$ cat src/rtl/mem_arb_pkg.sv
// rtl/mem_arb_pkg.sv - shared types and defaults for the IF/D memory arbiter
package mem_arb_pkg;

    typedef enum logic [1:0] {
        IDLE    = 2'd0,
        IF_WAIT = 2'd1,
        D_WAIT  = 2'd2
    } arb_state_e;

    localparam logic GNT_IF = 1'b0;
    localparam logic GNT_D  = 1'b1;

    localparam int DEF_LATENCY = 4;
    localparam int DEF_AW      = 16;
    localparam int DEF_DW      = 16;

endpackage

$ cat src/rtl/mem_arbiter_if.sv
// rtl/mem_arbiter_if.sv - requester and memory-side signal bundle for mem_arbiter
interface mem_arbiter_if
    import mem_arb_pkg::*;
#(
    parameter int AW = DEF_AW,
    parameter int DW = DEF_DW
);
    logic          if_req;
    logic [AW-1:0] if_addr;
    logic [DW-1:0] if_rdata;
    logic          if_ack;
    logic          if_stall;

    logic          d_req;
    logic          d_wr;
    logic [AW-1:0] d_addr;
    logic [DW-1:0] d_wdata;
    logic [DW-1:0] d_rdata;
    logic          d_ack;
    logic          d_stall;

    logic          mem_en;
    logic          mem_wr;
    logic [AW-1:0] mem_addr;
    logic [DW-1:0] mem_wdata;
    logic [DW-1:0] mem_rdata;
    logic          mem_valid;

    logic          busy;
    logic          err;

    modport master (
        input  if_req, if_addr, d_req, d_wr, d_addr, d_wdata, mem_rdata, mem_valid,
        output if_rdata, if_ack, if_stall, d_rdata, d_ack, d_stall,
               mem_en, mem_wr, mem_addr, mem_wdata, busy, err
    );

    modport slave (
        output if_req, if_addr, d_req, d_wr, d_addr, d_wdata, mem_rdata, mem_valid,
        input  if_rdata, if_ack, if_stall, d_rdata, d_ack, d_stall,
               mem_en, mem_wr, mem_addr, mem_wdata, busy, err
    );

endinterface

$ cat src/rtl/mem_latency_timer.sv
// rtl/mem_latency_timer.sv - counts the fixed memory latency and flags mem_valid arriving early
module mem_latency_timer
    import mem_arb_pkg::*;
#(
    parameter int LATENCY = DEF_LATENCY
) (
    input  logic clk,
    input  logic rst_n,
    input  logic start,
    input  logic mem_valid,
    output logic done,
    output logic early_valid_err
);
    localparam int CW = $clog2(LATENCY + 1);
    localparam logic [CW-1:0] LAST = CW'(LATENCY - 1);

    logic          run_q, run_d;
    logic [CW-1:0] cnt_q, cnt_d;

    assign done = run_q && (cnt_q == LAST);
    // The launch cycle itself is already inside the wait window, so a response there is early too.
    assign early_valid_err = mem_valid && (start || (run_q && !done));

    always_comb begin
        run_d = run_q;
        cnt_d = cnt_q;
        if (start) begin
            run_d = 1'b1;
            cnt_d = '0;
        end else if (run_q) begin
            if (done) run_d = 1'b0;
            else      cnt_d = cnt_q + 1'b1;
        end
    end

    always_ff @(posedge clk or negedge rst_n) begin
        if (!rst_n) begin
            run_q <= 1'b0;
            cnt_q <= '0;
        end else begin
            run_q <= run_d;
            cnt_q <= cnt_d;
        end
    end

endmodule

$ cat src/rtl/mem_arbiter.sv
// rtl/mem_arbiter.sv - shares one fixed-latency memory between the fetch (IF) and data (D) ports
module mem_arbiter
    import mem_arb_pkg::*;
#(
    parameter int LATENCY = DEF_LATENCY,
    parameter int AW      = DEF_AW,
    parameter int DW      = DEF_DW
) (
    input  logic          clk,
    input  logic          rst_n,
    mem_arbiter_if.master bus
);
    arb_state_e    state_q, state_d;
    logic          last_grant_q, last_grant_d;
    logic          mem_en_q, mem_en_d;
    logic          mem_wr_q, mem_wr_d;
    logic [AW-1:0] mem_addr_q, mem_addr_d;
    logic [DW-1:0] mem_wdata_q, mem_wdata_d;
    logic          if_ack_q, if_ack_d;
    logic          d_ack_q, d_ack_d;
    logic [DW-1:0] if_rdata_q, if_rdata_d;
    logic [DW-1:0] d_rdata_q, d_rdata_d;
    logic          err_q, err_d;
    logic          if_elig, d_elig;
    logic          timer_done, early_err;

    mem_latency_timer #(.LATENCY(LATENCY)) u_timer (
        .clk             (clk),
        .rst_n           (rst_n),
        .start           (mem_en_q),
        .mem_valid       (bus.mem_valid),
        .done            (timer_done),
        .early_valid_err (early_err)
    );

    always_comb begin
        state_d      = state_q;
        last_grant_d = last_grant_q;
        mem_en_d     = 1'b0;
        mem_wr_d     = mem_wr_q;
        mem_addr_d   = mem_addr_q;
        mem_wdata_d  = mem_wdata_q;
        if_ack_d     = 1'b0;
        d_ack_d      = 1'b0;
        if_rdata_d   = if_rdata_q;
        d_rdata_d    = d_rdata_q;
        err_d        = err_q | early_err | (timer_done & ~bus.mem_valid);
        // A port acked this cycle still holds req; it must not win again.
        if_elig      = bus.if_req & ~if_ack_q;
        d_elig       = bus.d_req & ~d_ack_q;

        unique case (state_q)
            IDLE: begin
                if (d_elig && (!if_elig || last_grant_q == GNT_IF)) begin
                    state_d      = D_WAIT;
                    mem_en_d     = 1'b1;
                    mem_wr_d     = bus.d_wr;
                    mem_addr_d   = bus.d_addr;
                    mem_wdata_d  = bus.d_wdata;
                    last_grant_d = GNT_D;
                end else if (if_elig) begin
                    state_d      = IF_WAIT;
                    mem_en_d     = 1'b1;
                    mem_wr_d     = 1'b0;
                    mem_addr_d   = bus.if_addr;
                    last_grant_d = GNT_IF;
                end
            end
            IF_WAIT: begin
                if (timer_done) begin
                    state_d    = IDLE;
                    if_ack_d   = 1'b1;
                    if_rdata_d = bus.mem_rdata;
                end
            end
            D_WAIT: begin
                if (timer_done) begin
                    state_d = IDLE;
                    d_ack_d = 1'b1;
                    if (!mem_wr_q) d_rdata_d = bus.mem_rdata;
                end
            end
            default: state_d = IDLE;
        endcase
    end

    always_ff @(posedge clk or negedge rst_n) begin
        if (!rst_n) begin
            state_q      <= IDLE;
            last_grant_q <= GNT_IF;
            mem_en_q     <= 1'b0;
            mem_wr_q     <= 1'b0;
            mem_addr_q   <= '0;
            mem_wdata_q  <= '0;
            if_ack_q     <= 1'b0;
            d_ack_q      <= 1'b0;
            if_rdata_q   <= '0;
            d_rdata_q    <= '0;
            err_q        <= 1'b0;
        end else begin
            state_q      <= state_d;
            last_grant_q <= last_grant_d;
            mem_en_q     <= mem_en_d;
            mem_wr_q     <= mem_wr_d;
            mem_addr_q   <= mem_addr_d;
            mem_wdata_q  <= mem_wdata_d;
            if_ack_q     <= if_ack_d;
            d_ack_q      <= d_ack_d;
            if_rdata_q   <= if_rdata_d;
            d_rdata_q    <= d_rdata_d;
            err_q        <= err_d;
        end
    end

    assign bus.mem_en    = mem_en_q;
    assign bus.mem_wr    = mem_wr_q;
    assign bus.mem_addr  = mem_addr_q;
    assign bus.mem_wdata = mem_wdata_q;
    assign bus.if_ack    = if_ack_q;
    assign bus.d_ack     = d_ack_q;
    assign bus.if_rdata  = if_rdata_q;
    assign bus.d_rdata   = d_rdata_q;
    assign bus.if_stall  = bus.if_req & ~if_ack_q;
    assign bus.d_stall   = bus.d_req & ~d_ack_q;
    assign bus.busy      = (state_q != IDLE);
    assign bus.err       = err_q;

endmodule

$ cat src/flat_wrapper.sv
// flat-port wrapper written by rule: the top's interface ports become plain ports
module mem_arbiter_flat import mem_arb_pkg::*;
#(
    parameter int LATENCY = DEF_LATENCY,
    parameter int AW      = DEF_AW,
    parameter int DW      = DEF_DW
)
  (clk, rst_n, bus_if_req, bus_if_addr, bus_d_req, bus_d_wr, bus_d_addr, bus_d_wdata, bus_mem_rdata, bus_mem_valid, bus_if_rdata, bus_if_ack, bus_if_stall, bus_d_rdata, bus_d_ack, bus_d_stall, bus_mem_en, bus_mem_wr, bus_mem_addr, bus_mem_wdata, bus_busy, bus_err);
  mem_arbiter_if #(.AW(AW), .DW(DW)) bus_i ();
  input  logic clk;
  input  logic rst_n;
  input wire logic [$bits(bus_i.if_req)-1:0] bus_if_req;
  input wire logic [$bits(bus_i.if_addr)-1:0] bus_if_addr;
  input wire logic [$bits(bus_i.d_req)-1:0] bus_d_req;
  input wire logic [$bits(bus_i.d_wr)-1:0] bus_d_wr;
  input wire logic [$bits(bus_i.d_addr)-1:0] bus_d_addr;
  input wire logic [$bits(bus_i.d_wdata)-1:0] bus_d_wdata;
  input wire logic [$bits(bus_i.mem_rdata)-1:0] bus_mem_rdata;
  input wire logic [$bits(bus_i.mem_valid)-1:0] bus_mem_valid;
  output wire logic [$bits(bus_i.if_rdata)-1:0] bus_if_rdata;
  output wire logic [$bits(bus_i.if_ack)-1:0] bus_if_ack;
  output wire logic [$bits(bus_i.if_stall)-1:0] bus_if_stall;
  output wire logic [$bits(bus_i.d_rdata)-1:0] bus_d_rdata;
  output wire logic [$bits(bus_i.d_ack)-1:0] bus_d_ack;
  output wire logic [$bits(bus_i.d_stall)-1:0] bus_d_stall;
  output wire logic [$bits(bus_i.mem_en)-1:0] bus_mem_en;
  output wire logic [$bits(bus_i.mem_wr)-1:0] bus_mem_wr;
  output wire logic [$bits(bus_i.mem_addr)-1:0] bus_mem_addr;
  output wire logic [$bits(bus_i.mem_wdata)-1:0] bus_mem_wdata;
  output wire logic [$bits(bus_i.busy)-1:0] bus_busy;
  output wire logic [$bits(bus_i.err)-1:0] bus_err;
  assign bus_i.if_req = bus_if_req;
  assign bus_i.if_addr = bus_if_addr;
  assign bus_i.d_req = bus_d_req;
  assign bus_i.d_wr = bus_d_wr;
  assign bus_i.d_addr = bus_d_addr;
  assign bus_i.d_wdata = bus_d_wdata;
  assign bus_i.mem_rdata = bus_mem_rdata;
  assign bus_i.mem_valid = bus_mem_valid;
  assign bus_if_rdata = bus_i.if_rdata;
  assign bus_if_ack = bus_i.if_ack;
  assign bus_if_stall = bus_i.if_stall;
  assign bus_d_rdata = bus_i.d_rdata;
  assign bus_d_ack = bus_i.d_ack;
  assign bus_d_stall = bus_i.d_stall;
  assign bus_mem_en = bus_i.mem_en;
  assign bus_mem_wr = bus_i.mem_wr;
  assign bus_mem_addr = bus_i.mem_addr;
  assign bus_mem_wdata = bus_i.mem_wdata;
  assign bus_busy = bus_i.busy;
  assign bus_err = bus_i.err;
  mem_arbiter #(.LATENCY(LATENCY), .AW(AW), .DW(DW)) u_core (.clk(clk), .rst_n(rst_n), .bus(bus_i));
endmodule
$ cat config.mk
export PLATFORM = asap7
export DESIGN_NAME = mem_arbiter_flat
export DESIGN_NICKNAME = d
export VERILOG_FILES = /design/src/rtl/mem_arb_pkg.sv /design/src/rtl/mem_arbiter_if.sv /design/src/rtl/mem_latency_timer.sv /design/src/rtl/mem_arbiter.sv /design/src/flat_wrapper.sv
export SDC_FILE = /design/constraint.sdc
export NUM_CORES = 1
export LEC_CHECK = 0
export ABC_AREA = 1
export BUFFER_PORTS_ARGS = -buffer_cell BUFx2_ASAP7_75t_R
export CORE_MARGIN = 1.5
export CORE_UTILIZATION = 23
export CORNER = BC
export DETAILED_ROUTE_END_ITERATION = 8
export PLACE_DENSITY_LB_ADDON = 0.1
export RECOVER_POWER = 100
export SKIP_CTS_REPAIR_TIMING = 1
export SLEW_MARGIN = 20
export SYNTH_ARGS = -nofsm -noshare
export SYNTH_HDL_FRONTEND = slang
export SYNTH_SLANG_ARGS = --single-unit
$ cat constraint.sdc
# times in ps, capacitances in fF
create_clock -name clk -period 553 [get_ports clk]
set_input_delay 55.3 -clock clk [delete_from_list [all_inputs] [get_ports clk]]
set_output_delay 55.3 -clock clk [all_outputs]
set_load 5 [all_outputs]
## After elaboration in Yosys (flattened, before gate mapping)

Index checks and enable logic that the tools add are counted.

- Flip-flop bits (word level): 76

- Bitwise gates (word level): 10
- Equality and inequality tests: 6
- Add/sub/neg operators: 1
- Reductions and logical operators: 19
- Muxes and demuxes: 21

Operators with widths:

| kind | number |
|---|---|
| 2-to-1 mux 16 bit | 2 |
| 2-to-1 mux 1 bit | 12 |
| AND reduction 2 bit | 5 |
| 2-to-1 mux 3 bit | 3 |
| 2-to-1 mux 2 bit | 3 |
| nonzero test 2 bit | 3 |
| inverter 1 bit | 5 |
| logical AND 1 bit | 4 |
| inequality test 2 x 1 -> 1 bit (second input constant) | 2 |
| one-hot mux 2 bit (2 select lines) | 1 |
| adder 3 x 1 -> 3 bit (second input constant) | 1 |
| bitwise AND 1 bit | 3 |
| == test 3 x 2 -> 1 bit (second input constant) | 1 |
| inequality test 3 x 2 -> 1 bit (second input constant) | 1 |
| AND reduction 3 bit | 1 |
| == test 2 x 1 -> 1 bit (second input constant) | 1 |
| == test 2 bit (second input constant) | 1 |
| logical NOT 1 bit | 2 |
| logical NOT 2 bit | 1 |
| logical OR 1 bit | 2 |
| OR 1 bit | 2 |
| OR reduction 2 bit | 1 |

## Longest topological paths before layout

Gate-level depths: netlist (run 1).

- Depth in word-level cells: 8
- Mapped depth: 7

## Cells and area by module

A second synthesis (run 1) with hierarchy kept.

- Cell total of the unflattened synthesis: 389
- Area, all modules: 58.568 um2

By module, submodules not included:

| module | cells each | instances | sequential area each (um2) | area an instance (um2) |
|---|---|---|---|---|
| mem_arbiter | 366 | 1 | 27.294 | 55.360 |
| mem_latency_timer | 23 | 1 | 1.516 | 3.208 |

## Least setup slack after synthesis (run 1)

No wires, ideal clock.

- Path kind: register to register
- Start: reg u_core.state_q[0]
- End: reg u_core.mem_wdata_q[10], in the netlist u_core.bus.mem_wdata[10]
- Period minus slack after synthesis: 201.5 ps
- Cell stages (with the launch flop): 8
- Arrival: 186.5 ps
- Slack: 351.5 ps
- Library setup time: 15.0 ps
- Cell sequence: DFFASRHQNx1 NAND2x2 AOI21x1 BUFx3 NAND2x2 BUFx6f NAND2x2 NAND2x2

- Cells in the longest elaborated chain, start to end: 2

Ends and longest elaborated chain:

| item | line | RTL |
|---|---|---|
| start: declaration | mem_arbiter.sv:13 | `arb_state_e state_q, state_d;` |
| start signal: assignment | mem_arbiter.sv:101 | `state_q <= state_d;` |
| logical NOT 2 bit | mem_arbiter.sv:52 | `unique case (state_q)` |
| AND reduction 2 bit (no line) | n/a |  |
| end signal: assignment | mem_arbiter.sv:106 | `mem_wdata_q <= mem_wdata_d;` |
| end: declaration | mem_arbiter.sv:18 | `logic [DW-1:0] mem_wdata_q, mem_wdata_d;` |

Every way passes these cells.
A chain may end at the register's enable or synchronous reset.

## Worst setup path in the final report (run 1)

- Start: reg u_core.mem_wr_q, in the netlist u_core.bus.mem_wr
- End: out bus_mem_wr

RTL lines:

| item | line | RTL |
|---|---|---|
| start: declaration | mem_arbiter.sv:16 | `logic mem_wr_q, mem_wr_d;` |
| start signal: assignment | mem_arbiter.sv:104 | `mem_wr_q <= mem_wr_d;` |
| end: declaration | flat_wrapper.sv:27 | `output wire logic [$bits(bus_i.mem_wr)-1:0] bus_mem_wr;` |

No word-level cell between the ends.

==> results.yml, run 1 <==
cts:
  cts_buffers: 9
  clk_latency_ps: 48
  cts_tree: "built"
  root_buffer: "BUFx4"
  cts_max_level: 3
  clock_path_buffers: 2
  clk_pin_slew_ps: 19
  clock_sinks: 76
timing:
  worst_slew_pin_slew_ps: 236
  slew_violations: 0
  period_share_pct: 58.7
  fin_crit_ps: 325
  fmax_mhz: 3080
  hold_slack_ps: 7.98
  finalClockSkew_ps: 3.59
  setup_viol: 0
  fin_tns_setup_ps: 0
  setup_slack_ps: 228
  rsz0062_at_grt: "false"
  hold_violations: 0
  relSlewSlack_pct: 26.1
yosys:
  yosys_warnings: 1
  synth_top_area_share_pct: 46.9
  ys_ff_latch: 76
  synth_cells: 422
  postSynthAreaPerCell_um2: 0.146
  synth_seq_area_share_pct: 46.9
  synth_area_leaders: "DFFASRHQNx1, OAI21x1, NAND3x1"
  netlist_area_um2: 61.5
  post-synth-top-area-cell: "DFFASRHQNx1"
  yosysUniqueCellTypes: 23
critical_path:
  cpPeakStageDelay_ps: 119
  critPathRequiredTime_ps: 498
  r2r.worst_path.cells: 5
  crit_top_cell: "BUFx2"
  critPathMaxFanout: 18
  worstPathArrival_ps: 269
  crit_family: "flip-flops"
  critical_path_buf_inv_count: 3
  crit_type: "register to output pin"
  cp_slowest_cell: "DFFASRHQNx1"
  cp.depth: 3
  critPathLaunchType: "register"
  cp-end-kind: "output pin"
  path_cells: "INVx1, BUFx2, BUFx2"
routing:
  drc: 0
  avgRoutedWirePerCell_um: 2.16
  routed-via-count: 4278
  initialDrtViolationCount: 69
  postRouteAntennaNets: 0
  vias_per_cell: 5.64
  drt_wl_total_um: 1630
  first_pass_iters: 2
power_and_ir_drop:
  sequentialPowerShare_pct: 31.6
  p_leak_uw: 0.0353
  power_switching_uw: 622
  power_frac_clock_pct: 11.9
  peakVddDrop_v: 0.00397
  power.total_uw: 1300
  powerDensity_nw_per_um2: 16500
  pwr-share-comb_pct: 56.4
  internal_power_uw: 682
  p_sw_share_pct: 47.7
global_routing:
  grt_pass1_wl_um: 2460
  grt_max_degree: 65
  first_global_vias: 4178
  grt_overflow: 0
  grt_usage_pct: 5.37
floorplanning:
  fp.coreArea_um2: 264
  die_area_um2: 374
  die_w_um: 19.3
  die_h_um: 19.3
  initial_core_util_pct: 23.3
  ios: 142
  rows: 60
final_layout:
  layout_commonest_cell: "BUFx2"
  diodes: 0
  post-route-util_pct: 29.8
  drive_gt1_share_pct: 30.9
  layout_common_cells: "BUFx2, INVx1, DFFASRHQNx1, TIEHIx1, OAI21x1"
  fill_cells: 1339
  nNetsFinal: 703
  syn_to_final_growth_pct: 28.3
place:
  io_buffers: 141
  pre_cts_slack_ps: 271
  dp_hpwl_um: 1180
  place_congestion: 0.518
min_path:
  hold_path_class: "input port to asynchronous set/reset pin"
run_status:
  outcome: "completed"
flow_run:
  maxCapViolCount: 0
## registers in the layout, indices dropped and copies added, names as in the netlist
name / cells
u_core.bus.d_rdata: 16
u_core.bus.if_rdata: 16
u_core.bus.mem_addr: 16
u_core.bus.mem_wdata: 16
u_core.u_timer.cnt_q: 3
u_core.state_q: 2
u_core.bus.d_ack: 1
u_core.bus.err: 1
u_core.bus.if_ack: 1
u_core.bus.mem_en: 1
u_core.bus.mem_wr: 1
u_core.last_grant_q: 1
u_core.u_timer.run_q: 1
## power groups by stage
stage	Clock, uW	Sequential [uW]	Combinational [uW]
2_1_floorplan	0	400	590
5_1_grt	167	419	776
3_5_place_dp	0	421	744
3_3_place_gp	0	421	741
6_report	155	412	735
4_1_cts	160	415	746
## worst register-to-register path, delay by kind of cell (launching register included)
family | cells | stage delay (ps)
AND/OR/NAND/NOR | 3 | 152
buffers and inverters | 1 | 79
flip-flops | 1 | 55
AO/OA/AOI/OAI | 1 | 27
## synthesized netlist by cell type, drive strengths merged
cell type   n
BUF        20
AND3        2
AOI211      1
OAI21      67
NOR3        1
DFFASRHQN  76
INV        85
NOR2       52
NAND2      55
TIEHI       1
AOI21       3
AO21        1
OAI22       2
OA21       17
NAND3      35
AND2        4
## kinds of logic after synthesis
family / count (synthesis) / share of synthesized area (%)
AND/OR/NAND/NOR: 149 / 27.3
buffers and inverters: 105 / 8.75
AO/OA/AOI/OAI: 91 / 17.0
flip-flops: 76 / 46.9
other: 1 / 0.0712
## per-stage QoR
stage | instance area, um^2 | instances
after floorplan | 64.7 | 497
after global placement | 77.2 | 742
after detailed placement | 77.2 | 742
after CTS | 79.1 | 758
after global routing | 78.8 | 758
final | 78.8 | 758
## area by class of cell
type	count	area [um^2]	share of cell area, %
Clock buffer	14	1.71	2.16
Clock inverter	2	0.175	0.222
Tap cell	120	3.50	4.44
Timing Repair Buffer	145	10.6	13.4
Inverter	85	3.75	4.75
Sequential cell	76	28.8	36.5
Tie cell	76	3.32	4.22
Multi-Input combinational cell	240	27.0	34.2
## final timing paths
| check | from | to | slack (ps) |
|---|---|---|---|
| setup / recovery | u_core.bus.mem_wr | bus_mem_wr | 228 |
| hold / removal | rst_n | u_core.bus.d_rdata[12] | 8 |
| setup reg to reg | u_core.state_q[0] | u_core.bus.mem_wdata[10] | 236 |
| hold reg to reg | u_core.last_grant_q | u_core.last_grant_q | 41 |
| max in group asynchronous | rst_n | u_core.bus.mem_addr[8] | 418 |
| min in group clk | bus_d_wr | u_core.bus.mem_wr | 17 |
## routing by layer
metal	track usage (%)	wire length [um]
M2	12.4	692
M3	9.38	689
M4	3.32	193
M5	1.55	59
M6	0	0
M7	0	0
Power figures use the tool's default switching activity.
==> inputs of run 2 (changes only) <==
==> constraint.sdc (replaced) <==
# times in ps, capacitances in fF
create_clock -name clk -period 335 [get_ports clk]
set_input_delay 33.5 -clock clk [delete_from_list [all_inputs] [get_ports clk]]
set_output_delay 33.5 -clock clk [all_outputs]
set_load 5 [all_outputs]
==> results.yml, run 2 (synthesis results as in run 1) <==
run_status:
  outcome: "finished, violations left"
  failed_checks: "negative hold slack"
cts:
  cts_tree: "built"
  clock_path_buffers: 2
  clk_pin_slew_ps: 20
  cts_buffers: 9
  cts_max_level: 3
  clock_sinks: 76
  clk_latency_ps: 48
  root_buffer: "BUFx4"
critical_path:
  critPathMaxFanout: 19
  cp-endpoint: "u_core.bus.d_rdata[3]"
  cp-end-kind: "register"
  timing.rr.end: "u_core.bus.d_rdata[3]"
  r2r_slack_ps: 74
  critPathRequiredTime_ps: 379
  worstPathArrival_ps: 305
  worstSetupStartpoint: "u_core.u_timer.cnt_q[0]"
  rr_startpoint: "u_core.u_timer.cnt_q[0]"
  r2r.worst_path.cells: 6
  critPathLaunchType: "register"
  crit_type: "register to register"
timing:
  rsz0062_at_grt: "false"
  hold_violations: 1
  worst_slew_pin_slew_ps: 212
  fin_crit_ps: 261
  finalClockSkew_ps: 3.44
  relSlewSlack_pct: 33.7
  setup_viol: 0
  slew_violations: 0
  period_share_pct: 78.0
  fin_tns_setup_ps: 0
  hold_slack_ps: -1.90
  fmax_mhz: 3830
routing:
  routed-wl-m3_um: 702
  drt_wl_total_um: 1640
  avgRoutedWirePerCell_um: 1.99
  postRouteAntennaNets: 0
  m4_length_um: 187
  drc: 0
  routed-via-count: 4624
  top_layer_used: "M5"
  vias_per_cell: 5.61
  m2_length_um: 687
  initialDrtViolationCount: 102
  first_pass_iters: 2
global_routing:
  grt_usage_pct: 5.36
  first_global_vias: 4285
  grt_overflow: 0
  grt_max_degree: 42
  grt_pass1_wl_um: 2460
power_and_ir_drop:
  powerDensity_nw_per_um2: 26500
  p_leak_uw: 0.0384
  peakVddDrop_v: 0.00673
  power.total_uw: 2220
place:
  io_buffers: 141
  dp_hpwl_um: 1190
  place_congestion: 0.518
floorplanning:
  ios: 142
  die_h_um: 19.3
  die_w_um: 19.3
  fp.coreArea_um2: 264
  rows: 60
  initial_core_util_pct: 23.3
  die_area_um2: 374
final_layout:
  syn_to_final_growth_pct: 36.3
  nNetsFinal: 769
  drive_gt1_share_pct: 37.5
  layout_common_cells: "BUFx2, INVx1, DFFASRHQNx1, TIEHIx1, OAI21x1"
  layout_commonest_cell: "BUFx2"
  diodes: 0
min_path:
  hold_path_class: "input port to asynchronous set/reset pin"
flow_run:
  maxCapViolCount: 0
-- run 2: where the power goes --
group          total, uW  switching, uW  internal, uW
sequential           659           76.7           582
clock                257            128           129
combinational       1310            841           464
total               2220           1050          1180
-- run 2: layout make-up --
class	instances	area, um^2
Timing Repair Buffer	211	15.4
Fill cell	1320	180
Inverter	85	3.75
Multi-Input combinational cell	240	27.0
Tap cell	120	3.50
Tie cell	76	3.32
Sequential cell	76	28.8
Clock buffer	14	1.71
Clock inverter	2	0.175
-- run 2: worst min path at each step --
stage / cells after the start / startpoint / slack (ps) / endpoint
2_1_floorplan: 0 / rst_n / 17 / u_core.bus.d_ack
3_3_place_gp: 1 / u_core.last_grant_q / 41 / u_core.last_grant_q
3_5_place_dp: 1 / u_core.last_grant_q / 41 / u_core.last_grant_q
4_1_cts: 3 / bus_mem_valid / -7 / u_core.bus.err
5_1_grt: 1 / rst_n / -0.4 / u_core.bus.if_rdata[10]
6_report: 1 / rst_n / -2 / u_core.bus.if_rdata[10]
-- run 2: critical path, stage by stage, from the launching register on --
cell	delay (ps)
DFFASRHQNx1	55
NOR2x1	18
NAND3x1	14
BUFx2	38
NOR2x1	84
NAND3x1	32
NAND2x1	9
-- run 2: per-stage QoR --
step | hold WS, ps | util [%] | instances | cell area, um^2 | setup slack [ps]
global route | -0.418 | 31.7 | 824 | 83.7 | 58.9
global placement | 40.7 | 29.4 | 745 | 77.6 | 121
finish | -1.90 | 31.7 | 824 | 83.7 | 73.8
floorplan | 16.6 | - | 497 | 64.7 | 133
detailed placement | 40.9 | 29.4 | 745 | 77.6 | 119
CTS | -7.04 | 30.1 | 761 | 79.4 | 94.6
-- run 2: metal layers --
metal	global-route usage, %	up-vias
M7	0	-
M4	2.92	61
M2	12.4	2546
M3	9.44	244
M5	1.84	0
M1	-	1773
M6	0	0
